## config.mk

```make
export PLATFORM = ihp-sg13g2
export DESIGN_NAME = i2c_apb_arbiter
export DESIGN_NICKNAME = d
export VERILOG_FILES = /design/src/rtl/i2c_apb_arbiter.sv
export SDC_FILE = /design/constraint.sdc
export NUM_CORES = 1
export LEC_CHECK = 0
export BUFFER_PORTS_ARGS = -buffer_cell sg13g2_buf_2
export CAP_MARGIN = 40
export CORE_MARGIN = 20
export CORE_UTILIZATION = 50
export CTS_BUF_LIST = sg13g2_buf_2 sg13g2_buf_4 sg13g2_buf_8
export CTS_CLUSTER_SIZE = 6
export DETAILED_ROUTE_END_ITERATION = 10
export GPL_TIMING_DRIVEN = 0
export HOLD_SLACK_MARGIN = 0.15
export PLACE_DENSITY_LB_ADDON = 0.05
export SLEW_MARGIN = 20
export SYNTH_ARGS = -nofsm -noshare
export SYNTH_HDL_FRONTEND = slang
export SYNTH_SLANG_ARGS = --single-unit
```

## constraint.sdc

```tcl
create_clock -name pclk -period 2.7 [get_ports pclk]
set_clock_uncertainty 0.1 [all_clocks]
set_input_delay 0.135 -clock pclk [delete_from_list [all_inputs] [get_ports pclk]]
set_output_delay 0.135 -clock pclk [all_outputs]
set_load 0.02 [all_outputs]
```

## src/rtl/i2c_apb_arbiter.sv

```systemverilog
// Round-robin arbiter sharing the I2C controller's single APB slave port among NUM_REQ requesters.
// Optional: define I2C_ARB_LOCK_EN to add req_lock, which lets a requester keep priority across transfers.
module i2c_apb_arbiter #(
  parameter int NUM_REQ     = 4,
  parameter int ADDR_W      = 8,
  parameter int DATA_W      = 8,
  parameter int TIMEOUT_CYC = 255
) (
  input  logic                      pclk,
  input  logic                      preset,
  input  logic [NUM_REQ-1:0]        req_valid,
  input  logic [NUM_REQ-1:0]        req_write,
  input  logic [NUM_REQ*ADDR_W-1:0] req_addr,
  input  logic [NUM_REQ*DATA_W-1:0] req_wdata,
`ifdef I2C_ARB_LOCK_EN
  input  logic [NUM_REQ-1:0]        req_lock,
`endif
  output logic [NUM_REQ-1:0]        done_o,
  output logic [DATA_W-1:0]         rdata_o,
  output logic                      err_o,
  output logic [NUM_REQ-1:0]        gnt_o,
  output logic [ADDR_W-1:0]         paddr,
  output logic                      pwrite,
  output logic                      psel,
  output logic                      penable,
  output logic [DATA_W-1:0]         pwdata,
  input  logic [DATA_W-1:0]         prdata,
  input  logic                      pready
);
  localparam int IDX_W = $clog2(NUM_REQ);
  localparam int CNT_W = $clog2(TIMEOUT_CYC + 2);
  localparam logic [CNT_W-1:0] CNT_LAST = (TIMEOUT_CYC == 0) ? '0 : CNT_W'(TIMEOUT_CYC - 1);
  localparam logic [IDX_W-1:0] IDX_LAST = IDX_W'(NUM_REQ - 1);

  typedef enum logic [1:0] {IDLE, SETUP, ACCESS, DONE} state_t;

  state_t               state_q, state_d;
  logic [IDX_W-1:0]     ptr_q, ptr_d;
  logic [IDX_W-1:0]     gidx_q, gidx_d;
  logic [CNT_W-1:0]     cnt_q, cnt_d;
  logic [NUM_REQ-1:0]   gnt_q, gnt_d;
  logic [NUM_REQ-1:0]   done_q, done_d;
  logic [DATA_W-1:0]    rdata_q, rdata_d;
  logic                 err_q, err_d;
  logic [ADDR_W-1:0]    paddr_q, paddr_d;
  logic                 pwrite_q, pwrite_d;
  logic                 psel_q, psel_d;
  logic                 penable_q, penable_d;
  logic [DATA_W-1:0]    pwdata_q, pwdata_d;

  logic [ADDR_W-1:0]    addr_arr  [NUM_REQ];
  logic [DATA_W-1:0]    wdata_arr [NUM_REQ];
  logic                 found;
  logic [IDX_W-1:0]     win, cand;
  logic                 keep_ptr;

  for (genvar gi = 0; gi < NUM_REQ; gi++) begin : g_unpack
    assign addr_arr[gi]  = req_addr[gi*ADDR_W +: ADDR_W];
    assign wdata_arr[gi] = req_wdata[gi*DATA_W +: DATA_W];
  end

`ifdef I2C_ARB_LOCK_EN
  assign keep_ptr = req_lock[gidx_q];
`else
  assign keep_ptr = 1'b0;
`endif

  // First requesting index at or after the pointer, wrapping around.
  always_comb begin
    found = 1'b0;
    win   = '0;
    cand  = '0;
    for (int k = 0; k < NUM_REQ; k++) begin
      cand = IDX_W'((int'(ptr_q) + k) % NUM_REQ);
      if (!found && req_valid[cand]) begin
        found = 1'b1;
        win   = cand;
      end
    end
  end

  always_comb begin
    state_d   = state_q;
    ptr_d     = ptr_q;
    gidx_d    = gidx_q;
    cnt_d     = cnt_q;
    gnt_d     = gnt_q;
    done_d    = '0;
    rdata_d   = rdata_q;
    err_d     = err_q;
    paddr_d   = paddr_q;
    pwrite_d  = pwrite_q;
    psel_d    = psel_q;
    penable_d = penable_q;
    pwdata_d  = pwdata_q;
    case (state_q)
      IDLE: begin
        if (found) begin
          state_d     = SETUP;
          gidx_d      = win;
          gnt_d       = '0;
          gnt_d[win]  = 1'b1;
          paddr_d     = addr_arr[win];
          pwrite_d    = req_write[win];
          pwdata_d    = wdata_arr[win];
          psel_d      = 1'b1;
          penable_d   = 1'b0;
        end
      end
      SETUP: begin
        state_d   = ACCESS;
        penable_d = 1'b1;
      end
      ACCESS: begin
        cnt_d = cnt_q + 1'b1;
        if (pready) begin
          state_d   = DONE;
          psel_d    = 1'b0;
          penable_d = 1'b0;
          done_d    = gnt_q;
          err_d     = 1'b0;
          if (!pwrite_q) rdata_d = prdata;
        end else if (TIMEOUT_CYC != 0 && cnt_q == CNT_LAST) begin
          state_d   = DONE;
          psel_d    = 1'b0;
          penable_d = 1'b0;
          done_d    = gnt_q;
          err_d     = 1'b1;
          rdata_d   = '0;
        end
      end
      DONE: begin
        state_d = IDLE;
        gnt_d   = '0;
        cnt_d   = '0;
        err_d   = 1'b0;
        if (keep_ptr)                ptr_d = gidx_q;
        else if (gidx_q == IDX_LAST) ptr_d = '0;
        else                         ptr_d = gidx_q + 1'b1;
      end
      default: state_d = IDLE;
    endcase
  end

  always_ff @(posedge pclk) begin
    if (!preset) begin
      state_q   <= IDLE;
      ptr_q     <= '0;
      gidx_q    <= '0;
      cnt_q     <= '0;
      gnt_q     <= '0;
      done_q    <= '0;
      rdata_q   <= '0;
      err_q     <= 1'b0;
      paddr_q   <= '0;
      pwrite_q  <= 1'b0;
      psel_q    <= 1'b0;
      penable_q <= 1'b0;
      pwdata_q  <= '0;
    end else begin
      state_q   <= state_d;
      ptr_q     <= ptr_d;
      gidx_q    <= gidx_d;
      cnt_q     <= cnt_d;
      gnt_q     <= gnt_d;
      done_q    <= done_d;
      rdata_q   <= rdata_d;
      err_q     <= err_d;
      paddr_q   <= paddr_d;
      pwrite_q  <= pwrite_d;
      psel_q    <= psel_d;
      penable_q <= penable_d;
      pwdata_q  <= pwdata_d;
    end
  end

  assign done_o  = done_q;
  assign rdata_o = rdata_q;
  assign err_o   = err_q;
  assign gnt_o   = gnt_q;
  assign paddr   = paddr_q;
  assign pwrite  = pwrite_q;
  assign psel    = psel_q;
  assign penable = penable_q;
  assign pwdata  = pwdata_q;

endmodule

```

# Word-level counts from Yosys, hierarchy flattened

Cells that the tools add are included.

Divide/modulo/power cells: 0
Add/sub/neg operators: 5
Muxes and demuxes: 48
Shift operators: 0
Order comparisons: 7
Equality and inequality tests: 8
$mul: 0
Reduce and logical (&&, ||, !) cells: 21
Bitwise gates (word level): 1

Operators with widths:

| operator              | number |
|---|---|
| $mux W8               | 7 |
| $bmux W8 S2           | 2 |
| $pmux W9 S2           | 1 |
| $mux W1               | 16 |
| $mux W2               | 8 |
| $lt A2 B3 Y1 const B  | 5 |
| $mux W4               | 3 |
| $bmux W1 S2           | 5 |
| $reduce_and A2 Y1     | 5 |
| $add A9 B1 Y9 const B | 1 |
| $eq A9 B8 Y1 const B  | 1 |
| $reduce_and A3 Y1     | 3 |
| $pmux W2 S4           | 1 |
| $pmux W4 S2           | 1 |
| $reduce_bool A2 Y1    | 4 |
| $eq A2 B2 Y1 const B  | 3 |
| $add A2 B1 Y2 const B | 2 |
| $add A2 B2 Y2 const B | 2 |
| $logic_and A1 B1 Y1   | 4 |
| $ne A2 B2 Y1 const B  | 2 |
| $pmux W1 S2           | 2 |
| $ge A3 B3 Y1 const B  | 1 |
| $logic_not A1 Y1      | 3 |
| $ne A3 B3 Y1 const B  | 1 |
| other kinds (7)       | 7 |

Bits in read-only memories: 0
Input port bits: 83
Memories: 0
Output and inout port bits: 36
Latch bits: 0
Bits in registers: 51
Memory bits (writable): 0
Word-level logic and storage cells: 103

# Logic depth before layout (Yosys ltp)

Gate-level depths: netlist of the first run.

Depth after elaboration: 18
Gate-level depth with buffers: 8
Gate-level depth less buffers: 5

# Least setup slack after synthesis of the first run

Ideal clock, no wire load.

Path type: input-to-reg
Start: in req_valid[2]
End: reg paddr_q[0], in the netlist paddr[0]
Stages on the path: 8
Data arrival time: 876 ps
Required time: 2473 ps
Buffers on the path: 3
Library setup time: 127 ps
Setup slack: 1597 ps
Cells stage by stage: buf_8 > or4_1 > and2_2 > and2_1 > buf_8 > buf_16 > o21ai_1 > a21oi_1

Word-level cells in the longest chain between the ends: 16
Elaborated cells between the ends (all ways): 27
Classes of those cells: 19 x mux; 1 x bitwise; 7 x reduce/logical

RTL lines:

| what                                        | RTL line | text |
|---|---|---|
| start, declared                             | 11       | `input logic [NUM_REQ-1:0] req_valid,` |
| $bmux W1 S2                                 | 75       | `if (!found && req_valid[cand]) begin` |
| $mux W1 (not written as such)               | 75       |  |
| $mux W1                                     | 75       |  |
| $logic_not A1 Y1                            | 75       |  |
| $logic_and A1 B1 Y1                         | 75       |  |
| $mux W1                                     | 75       |  |
| $logic_not A1 Y1                            | 75       |  |
| $logic_and A1 B1 Y1                         | 75       |  |
| $mux W1                                     | 75       |  |
| $logic_not A1 Y1                            | 75       |  |
| $logic_and A1 B1 Y1                         | 75       |  |
| $mux W2                                     | 75       |  |
| $not A2 Y3 (not written as such)            | 103      | `paddr_d = addr_arr[win];` |
| $bmux W8 S2                                 | 103      |  |
| $mux W8 (not written as such) (2 in series) | 103      |  |
| end signal, assigned                        | 169      | `paddr_q <= paddr_d;` |
| end, declared                               | 45       | `logic [ADDR_W-1:0] paddr_q, paddr_d;` |

Several ways; a longest one is shown, not always the timed one. The select of a mux whose other input is x is not followed.
A chain may end at the register's enable or synchronous reset.

# Worst setup path after layout of the first run

Start: reg ptr_q[1]
End: reg paddr_q[4], in the netlist paddr[4]

Word-level cells in the longest chain between the ends: 16
Elaborated cells between the ends (all ways): 30
Classes of those cells: 3 x add/sub; 19 x mux; 1 x bitwise; 7 x reduce/logical

RTL lines:

| what                                                   | RTL line | text |
|---|---|---|
| start, declared                                        | 38       | `logic [IDX_W-1:0] ptr_q, ptr_d;` |
| start signal, assigned                                 | 162      | `ptr_q <= ptr_d;` |
| branches (longest 16 deep; another with $add A2 B1 Y2) | -        |  |

Parallel ways; which one is timed is not known. The select of a mux whose other input is x is not followed.

==> flow_metrics.env, run 1 <==
export IMPL_wire_per_inst_um=27.7
export IMPL_vias=3745
export IMPL_crit_type="reg2reg"
export IMPL_crit_arrival_ns=2.37
export IMPL_reg2reg_slack_ns=0.35
export IMPL_irDropWorstVdd_mv=2.54
export IMPL_fp_dieH_um=144
export IMPL_min_path_type="reg2reg"
export IMPL_drive_above_1_share_pct=23.3
export IMPL_synth_top_cell_area_share_pct=46.6
export IMPL_end_kind="flop"
export IMPL_drt_first_pass_iters=6
export IMPL_drt_iter0_drc=398
export IMPL_antenna_cells=0
export IMPL_cts_buffers=9
export IMPL_ys_warn_count=1
export IMPL_p_leak_nw=191
export IMPL_overflow=0
export IMPL_fp_dieW_um=144
export IMPL_cts_sink_count=51
export IMPL_hold_viol=0
export IMPL_finalInstanceArea_um2=8160
export IMPL_grtUsagemetal3_pct=16.6
export IMPL_tightest_slew_ns=0.351
export IMPL_final_util_pct=80.4
export IMPL_setup_tns_ns=0
export IMPL_initial_utilization_pct=52.9
export IMPL_fin_cells=623
export IMPL_areaGrowthSynthToFinish_pct=52.0
export IMPL_synthCells=354
export IMPL_core_um2=10100
export IMPL_fmax_mhz=425
export IMPL_ant_nets=0
export IMPL_synth_cell_types=32
export IMPL_placed_area_um2=6970
export IMPL_drt_total_wl_um=17200
export IMPL_viasPerCell=6.01
export IMPL_grt_use_metal4_pct=0.736
export IMPL_first_global_vias=3628
export IMPL_busiest_layer="Metal2"
export IMPL_gp_congestion=0.582
export IMPL_synth_seq_area_share_pct=46.6
export IMPL_cp_required_ns=2.72
export IMPL_dp_hpwl_um=11800
export IMPL_fp_row_count=26
export IMPL_drc=0
export IMPL_clockBufferDepth=2
export IMPL_ys_ff_latch=51
export IMPL_syn_area_per_cell_um2=15.2
export IMPL_dp_cells=546
export IMPL_power_density_nw_per_um2=236
export IMPL_grt_use_metal2_pct=30.0
export IMPL_track_usage_pct=11.4
export IMPL_cp_max_fo=8
export IMPL_htreeDepth=3
export IMPL_nWellTaps=0
export IMPL_ios=119
export IMPL_maxCapViolations=0
export IMPL_grt_max_degree=9
export IMPL_grt_first_pass_wirelength_um=25700
export IMPL_drv_slew=0
export IMPL_finalCriticalPeriod_ns=2.35
export IMPL_yosys_top_cells_area="dfrbpq_1 47%, a21oi_1 9.0%, o21ai_1 8.8%, a221oi_1 5.4%, nand2_1 4.9%"
export IMPL_report_final_setup_viol=0
export IMPL_ys_top_cells_by_count="53 x a21oi_1, 52 x o21ai_1, 51 x dfrbpq_1"
export IMPL_synth_top_area_cell="dfrbpq_1"
export IMPL_cts_setup_buffers=0
export IMPL_ys_flop_type="dfrbpq_1"
export IMPL_antenna_found_initial=0
export IMPL_root_buffer="buf_4"
export IMPL_clk_latency_ns=0.23
export IMPL_slew_headroom_pct=86.0
export IMPL_cts_tree="built"
export IMPL_status="completed"
export IMPL_synth_most_common_cell="a21oi_1"
export IMPL_clk_pin_slew_worst_paths_ns=0.05
export IMPL_power_w=0.00193
export IMPL_syn_area_um2=5370
export IMPL_critPathLaunchType="flop"
export IMPL_rsz0062_at_grt="false"
export IMPL_fin_nets=703
export IMPL_drv_fanout=0
export IMPL_portBuffers=116
export IMPL_post_route_period_util_pct=87.2
export IMPL_dieArea_um2=20600
## critical path, cell delays in order, from the launching register on
cell,delay [ns]
dfrbpq_1,0.19
buf_2,0.09
buf_1,0.15
and2_1,0.12
a21oi_1,0.07
o21ai_1,0.12
buf_1,0.14
buf_1,0.22
a221oi_1,0.16
dlygate4sd3_1,0.43
a21oi_1,0.07
dlygate4sd3_1,0.38
## registers in the layout (all words and copies together), names as in the netlist, 2 cells and up
register	flops
cnt_q	9
paddr	8
pwdata	8
rdata_o	8
done_o	4
gnt_o	4
gidx_q	2
ptr_q	2
state_q	2
## power by group
| part | internal (W) | total, W | switching, W |
|---|---|---|---|
| combinational | 0.000264 | 0.000497 | 0.000233 |
| clock | 0.000129 | 0.000300 | 0.000172 |
| sequential | 0.00110 | 0.00113 | 0.0000291 |
| total | 0.00149 | 0.00193 | 0.000434 |
## repair_timing
| item | 4_1_cts | 5_1_grt |
|---|---|---|
| hold buffers | 63 | 0 |
| gates resized for setup | 0 | 0 |
| setup endpoints to repair | 0 | 0 |
| endpoints found under the hold margin | 34 | 0 |
## metrics by stage
stage | hold WS (ns) | setup WS [ns]
detailed placement | 0.183 | 0.893
floorplan | 0.131 | 1.60
finish | 0.195 | 0.346
global placement | 0.177 | 1.37
CTS | 0.195 | 0.413
global route | 0.213 | 0.208
## per-layer routing
metal / wire length (µm) / vias to the layer above / part of all wire, %
Metal1: - / 1764 / -
Metal2: 8220 / 1690 / 48
Metal3: 7200 / 270 / 42
Metal4: 1700 / 21 / 9.9
Metal5: 122 / - / 0.71
## cell families after synthesis
family | Yosys count | synth area share (%)
compound gates | 129 | 24.1
simple gates | 114 | 19.3
flops | 51 | 46.6
buf+inv | 51 | 7.71
xor+xnor | 7 | 1.89
mux | 1 | 0.338
other cells | 1 | 0.135
## worst paths after layout
check | startpoint | end | depth (start not counted)
min reg2reg | gnt_o[2]$_SDFFE_PN0P_ | done_o[2]$_SDFF_PN0_ | 1
max | ptr_q[1]$_SDFFE_PN0P_ | paddr[4]$_SDFFE_PN0P_ | 11
max reg2reg | ptr_q[1]$_SDFFE_PN0P_ | paddr[4]$_SDFFE_PN0P_ | 11
min | gnt_o[2]$_SDFFE_PN0P_ | done_o[2]$_SDFF_PN0_ | 1
## layout make-up
class                   count  area [µm²]
flip-flops and latches     51        2500
tie cells                  51         370
plain buffers              23         258
clock inverters             5        27.2
fillers                   405        1990
multi-input cells         251        2450
inverters                  28         156
repair buffers            205        2270
clock buffers               9         131
## placed cells by master (no fill, tap or decap), types with 2 or more instances in the layout
master         netlist  layout
nand2b_1             8       8
or2_1                4       4
nor2_1              20      20
nand3b_1             2       2
o21ai_1             52      52
dfrbpq_1            51      51
buf_1                9      35
a221oi_1            20      20
tiehi                1      51
nor3_1               4       4
xor2_1               4       4
a22oi_1              2       2
inv_1               26      31
buf_8                2       2
nor2b_1              3       3
buf_2               11     127
inv_2                2       2
and2_1               8       8
buf_4                0       9
xnor2_1              3       3
nand4_1              2       2
and3_1              19      19
nand2_1             36      36
nand3_1              4       4
a21oi_1             53      53
dlygate4sd3_1        0      63
Note: power is estimated with default switching activity, not from simulation.
==> run 2, diff against run 1 <==
CORE_UTILIZATION = 34   (was 50)
PLACE_DENSITY = 0.68   (was default)
PLACE_DENSITY_LB_ADDON = default   (was 0.05)
==> run 2 against run 1 <==
Clock power about the same. Largest cell class unchanged. Register-to-register slack improved by 0.05 ns. Flip-flop and latch count unchanged. First-iteration DRC count decreased by 47%. Global-route usage decreased by 3.5 points.
==> flow_metrics.env, run 2 (synthesis results as in run 1) <==
export IMPL_status="completed"
export IMPL_reg2reg_from="ptr_q[1]$_SDFFE_PN0P_"
export IMPL_maxCapViolations=0
export IMPL_reg2reg_slack_ns=0.39
export IMPL_post_route_period_util_pct=85.4
export IMPL_htreeDepth=3
export IMPL_power_density_nw_per_um2=235
export IMPL_dieArea_um2=27400
export IMPL_regMostFlops="cnt_q"
export IMPL_drive_above_1_share_pct=23.3
export IMPL_hold_viol=0
export IMPL_timing_final_ws_setup_ns=0.394
export IMPL_ant_nets=0
export IMPL_clk_pin_slew_worst_paths_ns=0.05
export IMPL_cts_setup_buffers=0
export IMPL_power_w=0.00191
export IMPL_wl_metal2_um=7930
export IMPL_crit_arrival_ns=2.32
export IMPL_ctsResizeCount=0
export IMPL_drc=0
export IMPL_viasPerCell=5.60
export IMPL_worstPathCellList="buf_2 -> buf_1 -> a21o_1 -> a221oi_1 -> buf_2 -> buf_1 -> a221oi_1 -> dlygate4sd3_1 -> a21oi_1 -> dlygate4sd3_1"
export IMPL_slew_headroom_pct=86.1
export IMPL_irDropWorstVdd_mv=3.14
export IMPL_clk_latency_ns=0.23
export IMPL_antenna_found_initial=0
export IMPL_drt_total_wl_um=16200
export IMPL_cp_endpoint="pwdata[7]$_SDFFE_PN0P_"
export IMPL_pre_cts_ws_ns=0.923
export IMPL_wl_metal3_um=7490
export IMPL_drv_fanout=0
export IMPL_grt_first_pass_wirelength_um=24700
export IMPL_overflow=0
export IMPL_first_global_vias=3543
export IMPL_p_leak_nw=496
export IMPL_drt_first_pass_iters=4
export IMPL_setup_tns_ns=0
export IMPL_cts_buffers=9
export IMPL_critPathLaunchType="flop"
export IMPL_cpPeakStageDelay_ns=0.43
export IMPL_largest_reg_flops=9
export IMPL_finalCriticalPeriod_ns=2.31
export IMPL_core_um2=15200
export IMPL_ios=119
export IMPL_crit_path_start="ptr_q[1]$_SDFFE_PN0P_"
export IMPL_nWellTaps=0
export IMPL_path_buf_inv=6
export IMPL_fmax_mhz=434
export IMPL_fin_nets=702
export IMPL_metal4_length_um=763
export IMPL_cts_sink_count=51
export IMPL_crit_type="reg2reg"
export IMPL_fp_dieH_um=166
export IMPL_clockBufferDepth=2
export IMPL_dp_hpwl_um=12200
export IMPL_crit_slowest_cell="dlygate4sd3_1"
export IMPL_report_final_setup_viol=0
export IMPL_end_kind="flop"
export IMPL_fp_dieW_um=166
export IMPL_critPathTopFamily="buffers and inverters"
export IMPL_rr_worst_depth=10
export IMPL_antenna_cells=0
export IMPL_portBuffers=116
export IMPL_cts_hold_buffers=62
export IMPL_cp_num_cells=10
export IMPL_initial_utilization_pct=35.4
export IMPL_mostFrequentLayoutCells="127 x buf_2, 62 x dlygate4sd3_1, 53 x a21oi_1"
export IMPL_cp_required_ns=2.72
export IMPL_mostFrequentLayoutCell="buf_2"
export IMPL_drt_iter0_drc=211
export IMPL_tightest_slew_ns=0.348
export IMPL_fp_row_count=32
export IMPL_cp_max_fo=8
export IMPL_root_buffer="buf_4"
export IMPL_areaGrowthSynthToFinish_pct=51.7
export IMPL_vias=3481
export IMPL_gp_congestion=0.615
export IMPL_cts_tree="built"
export IMPL_reg2reg_to="pwdata[7]$_SDFFE_PN0P_"
export IMPL_final_util_pct=53.7
export IMPL_min_path_type="in2reg"
export IMPL_rsz0062_at_grt="false"
export IMPL_grt_max_degree=10
export IMPL_track_usage_pct=7.93
export IMPL_drv_slew=0
export IMPL_wire_per_inst_um=26.0
## run 2: final cells by class
class                   count  area, µm²
tie cells                  51        370
clock buffers               9        131
clock inverters             5       27.2
plain buffers              23        258
repair buffers            204       2250
multi-input cells         251       2450
flip-flops and latches     51       2500
fillers                   851       7010
inverters                  28        156
## run 2: per-layer routing
| layer | up-vias | track usage [%] | share of wire [%] |
|---|---|---|---|
| Metal3 | 137 | 12.8 | 46 |
| Metal5 | - | 0 | 0 |
| Metal1 | 1761 | - | - |
| Metal4 | 0 | 0.310 | 4.7 |
| Metal2 | 1583 | 19.4 | 49 |
## run 2: worst min-delay path by stage
stage | start | endpoint | slack (ns) | depth (start not counted)
2_1_floorplan | prdata[0] | rdata_o[0]$_SDFFE_PN0P_ | 0.13 | 2
3_3_place_gp | err_o$_SDFFE_PN0P_ | err_o$_SDFFE_PN0P_ | 0.18 | 2
3_5_place_dp | rdata_o[3]$_SDFFE_PN0P_ | rdata_o[3]$_SDFFE_PN0P_ | 0.19 | 2
4_1_cts | req_valid[3] | gnt_o[3]$_SDFFE_PN0P_ | 0.17 | 5
5_1_grt | req_valid[3] | gnt_o[3]$_SDFFE_PN0P_ | 0.20 | 5
6_report | req_valid[3] | gnt_o[3]$_SDFFE_PN0P_ | 0.18 | 5
## run 2: worst min-delay path, stage by stage
cell	delay, ns
buf_2	0.10
o21ai_1	0.07
nor3_1	0.05
o21ai_1	0.08
a21oi_1	0.05
## run 2: report_power, final
part           internal, W  switching (W)  total (W)
Clock             0.000129       0.000170   0.000299
Sequential         0.00110      0.0000282    0.00113
Combinational     0.000263       0.000222   0.000485
## run 2: through the flow
stage / cells / hold slack (ns) / cell area [µm²]
2_1_floorplan: 404 / 0.131 / 5730
3_3_place_gp: 520 / 0.179 / 6780
3_5_place_dp: 545 / 0.187 / 6960
4_1_cts: 621 / 0.166 / 8130
5_1_grt: 622 / 0.202 / 8140
6_report: 622 / 0.177 / 8140
==> run 3, diff against run 2 <==
SETUP_SLACK_MARGIN = 0.5   (was default)
==> run 3 against run 2 <==
Sequential power about the same. First-iteration DRC count down 13%. Non-clock buffer count up 16. Combinational power about the same. Flip-flop and latch count did not move. Hold slack is essentially flat. Largest cell class unchanged. Count of clock-buffer cells in the layout stayed put. Cell area rose by 3.2%. Global-route usage grew 0.45 points. Utilization rose by 1.7 points. Largest power group unchanged. Cell count grew 2.6%.
==> flow_metrics.env, run 3 (synthesis results as in run 1) <==
export IMPL_drt_total_wl_um=17200
export IMPL_largest_reg_flops=9
export IMPL_cts_tree="built"
export IMPL_crit_type="reg2reg"
export IMPL_grt_max_degree=10
export IMPL_areaGrowthSynthToFinish_pct=56.6
export IMPL_fp_dieH_um=166
export IMPL_clk_pin_slew_worst_paths_ns=0.05
export IMPL_cts_buffers=9
export IMPL_rr_worst_depth=10
export IMPL_crit_path_start="ptr_q[1]$_SDFFE_PN0P_"
export IMPL_gp_congestion=0.615
export IMPL_critPathTopFamily="buffers and inverters"
export IMPL_drt_iter0_drc=183
export IMPL_rsz0062_at_grt="false"
export IMPL_htreeDepth=3
export IMPL_cp_num_cells=10
export IMPL_drive_above_1_share_pct=22.7
export IMPL_wire_per_inst_um=26.9
export IMPL_cp_endpoint="pwrite$_SDFFE_PN0P_"
export IMPL_initial_utilization_pct=35.4
export IMPL_power_density_nw_per_um2=228
export IMPL_finalCriticalPeriod_ns=1.98
export IMPL_timing_final_ws_setup_ns=0.725
export IMPL_drv_fanout=0
export IMPL_reg2reg_slack_ns=0.72
export IMPL_power_w=0.00191
export IMPL_drc=0
export IMPL_report_final_setup_viol=0
export IMPL_grt_first_pass_wirelength_um=26000
export IMPL_min_path_type="in2reg"
export IMPL_worstPathCellList="buf_2 -> buf_1 -> and2_1 -> a21oi_1 -> o21ai_1 -> buf_1 -> a221oi_1 -> dlygate4sd3_1 -> a21oi_1 -> dlygate4sd3_1"
export IMPL_maxCapViolations=0
export IMPL_reg2reg_from="ptr_q[1]$_SDFFE_PN0P_"
export IMPL_dp_hpwl_um=12200
export IMPL_viasPerCell=5.69
export IMPL_setup_tns_ns=0
export IMPL_pre_cts_ws_ns=0.923
export IMPL_portBuffers=116
export IMPL_fp_dieW_um=166
export IMPL_end_kind="flop"
export IMPL_core_um2=15200
export IMPL_irDropWorstVdd_mv=3.19
export IMPL_fmax_mhz=506
export IMPL_mostFrequentLayoutCells="127 x buf_2, 78 x dlygate4sd3_1, 53 x a21oi_1"
export IMPL_ctsResizeCount=0
export IMPL_cpPeakStageDelay_ns=0.40
export IMPL_vias=3631
export IMPL_cts_sink_count=51
export IMPL_cp_max_fo=8
export IMPL_first_global_vias=3643
export IMPL_drv_slew=0
export IMPL_status="completed"
export IMPL_mostFrequentLayoutCell="buf_2"
export IMPL_fp_row_count=32
export IMPL_clk_latency_ns=0.23
export IMPL_root_buffer="buf_4"
export IMPL_crit_slowest_cell="dlygate4sd3_1"
export IMPL_ant_nets=0
export IMPL_crit_arrival_ns=1.99
export IMPL_drt_first_pass_iters=4
export IMPL_reg2reg_to="pwrite$_SDFFE_PN0P_"
export IMPL_post_route_period_util_pct=73.2
export IMPL_path_buf_inv=5
export IMPL_dieArea_um2=27400
export IMPL_nWellTaps=0
export IMPL_ios=119
export IMPL_clockBufferDepth=2
export IMPL_cp_required_ns=2.71
export IMPL_fin_nets=718
export IMPL_track_usage_pct=8.38
export IMPL_slew_headroom_pct=86.1
export IMPL_antenna_found_initial=0
export IMPL_p_leak_nw=485
export IMPL_regMostFlops="cnt_q"
export IMPL_antenna_cells=0
export IMPL_tightest_slew_ns=0.348
export IMPL_overflow=0
export IMPL_hold_viol=0
export IMPL_critPathLaunchType="flop"
## run 3: cell types whose count changed in the layout (fill, tap and decap cells not counted), sizes merged
cell         previous run  this run
dlygate4sd3            62        78
## run 3: what timing repair did
| action | CTS | global route |
|---|---|---|
| hold buffers | 78 | 0 |
| hold endpoints to repair | 34 | 0 |
| setup buffers | 0 | 0 |
## run 3: tightest hold or removal path: stages
cell	delay [ns]
buf_2	0.09
o21ai_1	0.07
nor3_1	0.05
o21ai_1	0.08
a21oi_1	0.05
## run 3: metrics by stage
step	cells	hold slack [ns]	cell area [µm²]	utilization, %
3_5_place_dp	545	0.187	6960	45.9
5_1_grt	638	0.202	8400	55.4
2_1_floorplan	404	0.131	5730	-
4_1_cts	637	0.166	8390	55.4
3_3_place_gp	520	0.179	6780	44.7
6_report	638	0.177	8400	55.4
## run 3: worst min-delay path by stage
stage / startpoint / endpoint / cells after the start
4_1_cts: req_valid[3] / gnt_o[3]$_SDFFE_PN0P_ / 5
2_1_floorplan: prdata[0] / rdata_o[0]$_SDFFE_PN0P_ / 2
6_report: req_valid[3] / gnt_o[3]$_SDFFE_PN0P_ / 5
3_3_place_gp: err_o$_SDFFE_PN0P_ / err_o$_SDFFE_PN0P_ / 2
3_5_place_dp: rdata_o[3]$_SDFFE_PN0P_ / rdata_o[3]$_SDFFE_PN0P_ / 2
5_1_grt: req_valid[3] / gnt_o[3]$_SDFFE_PN0P_ / 5
## run 3: power by group
group / internal [W] / total (W) / switching (W)
combinational: 0.000258 / 0.000487 / 0.000229
clock: 0.000129 / 0.000299 / 0.000170
sequential: 0.00110 / 0.00113 / 0.0000281
## run 3: final cells by class
cell class,instances,area [µm²]
flip-flops and latches,51,2500
repair buffers,220,2510
clock inverters,5,27.2
clock buffers,9,131
plain buffers,23,258
inverters,28,156
tie cells,51,370
multi-input cells,251,2450
fillers,836,6750
## run 3: layer usage
metal / GRT usage (%) / vias to the layer above / routed length, µm
Metal5: 0 / - / 9
Metal4: 0.293 / 2 / 1140
Metal3: 13.0 / 170 / 7520
Metal2: 21.2 / 1667 / 8480
Metal1: - / 1792 / -
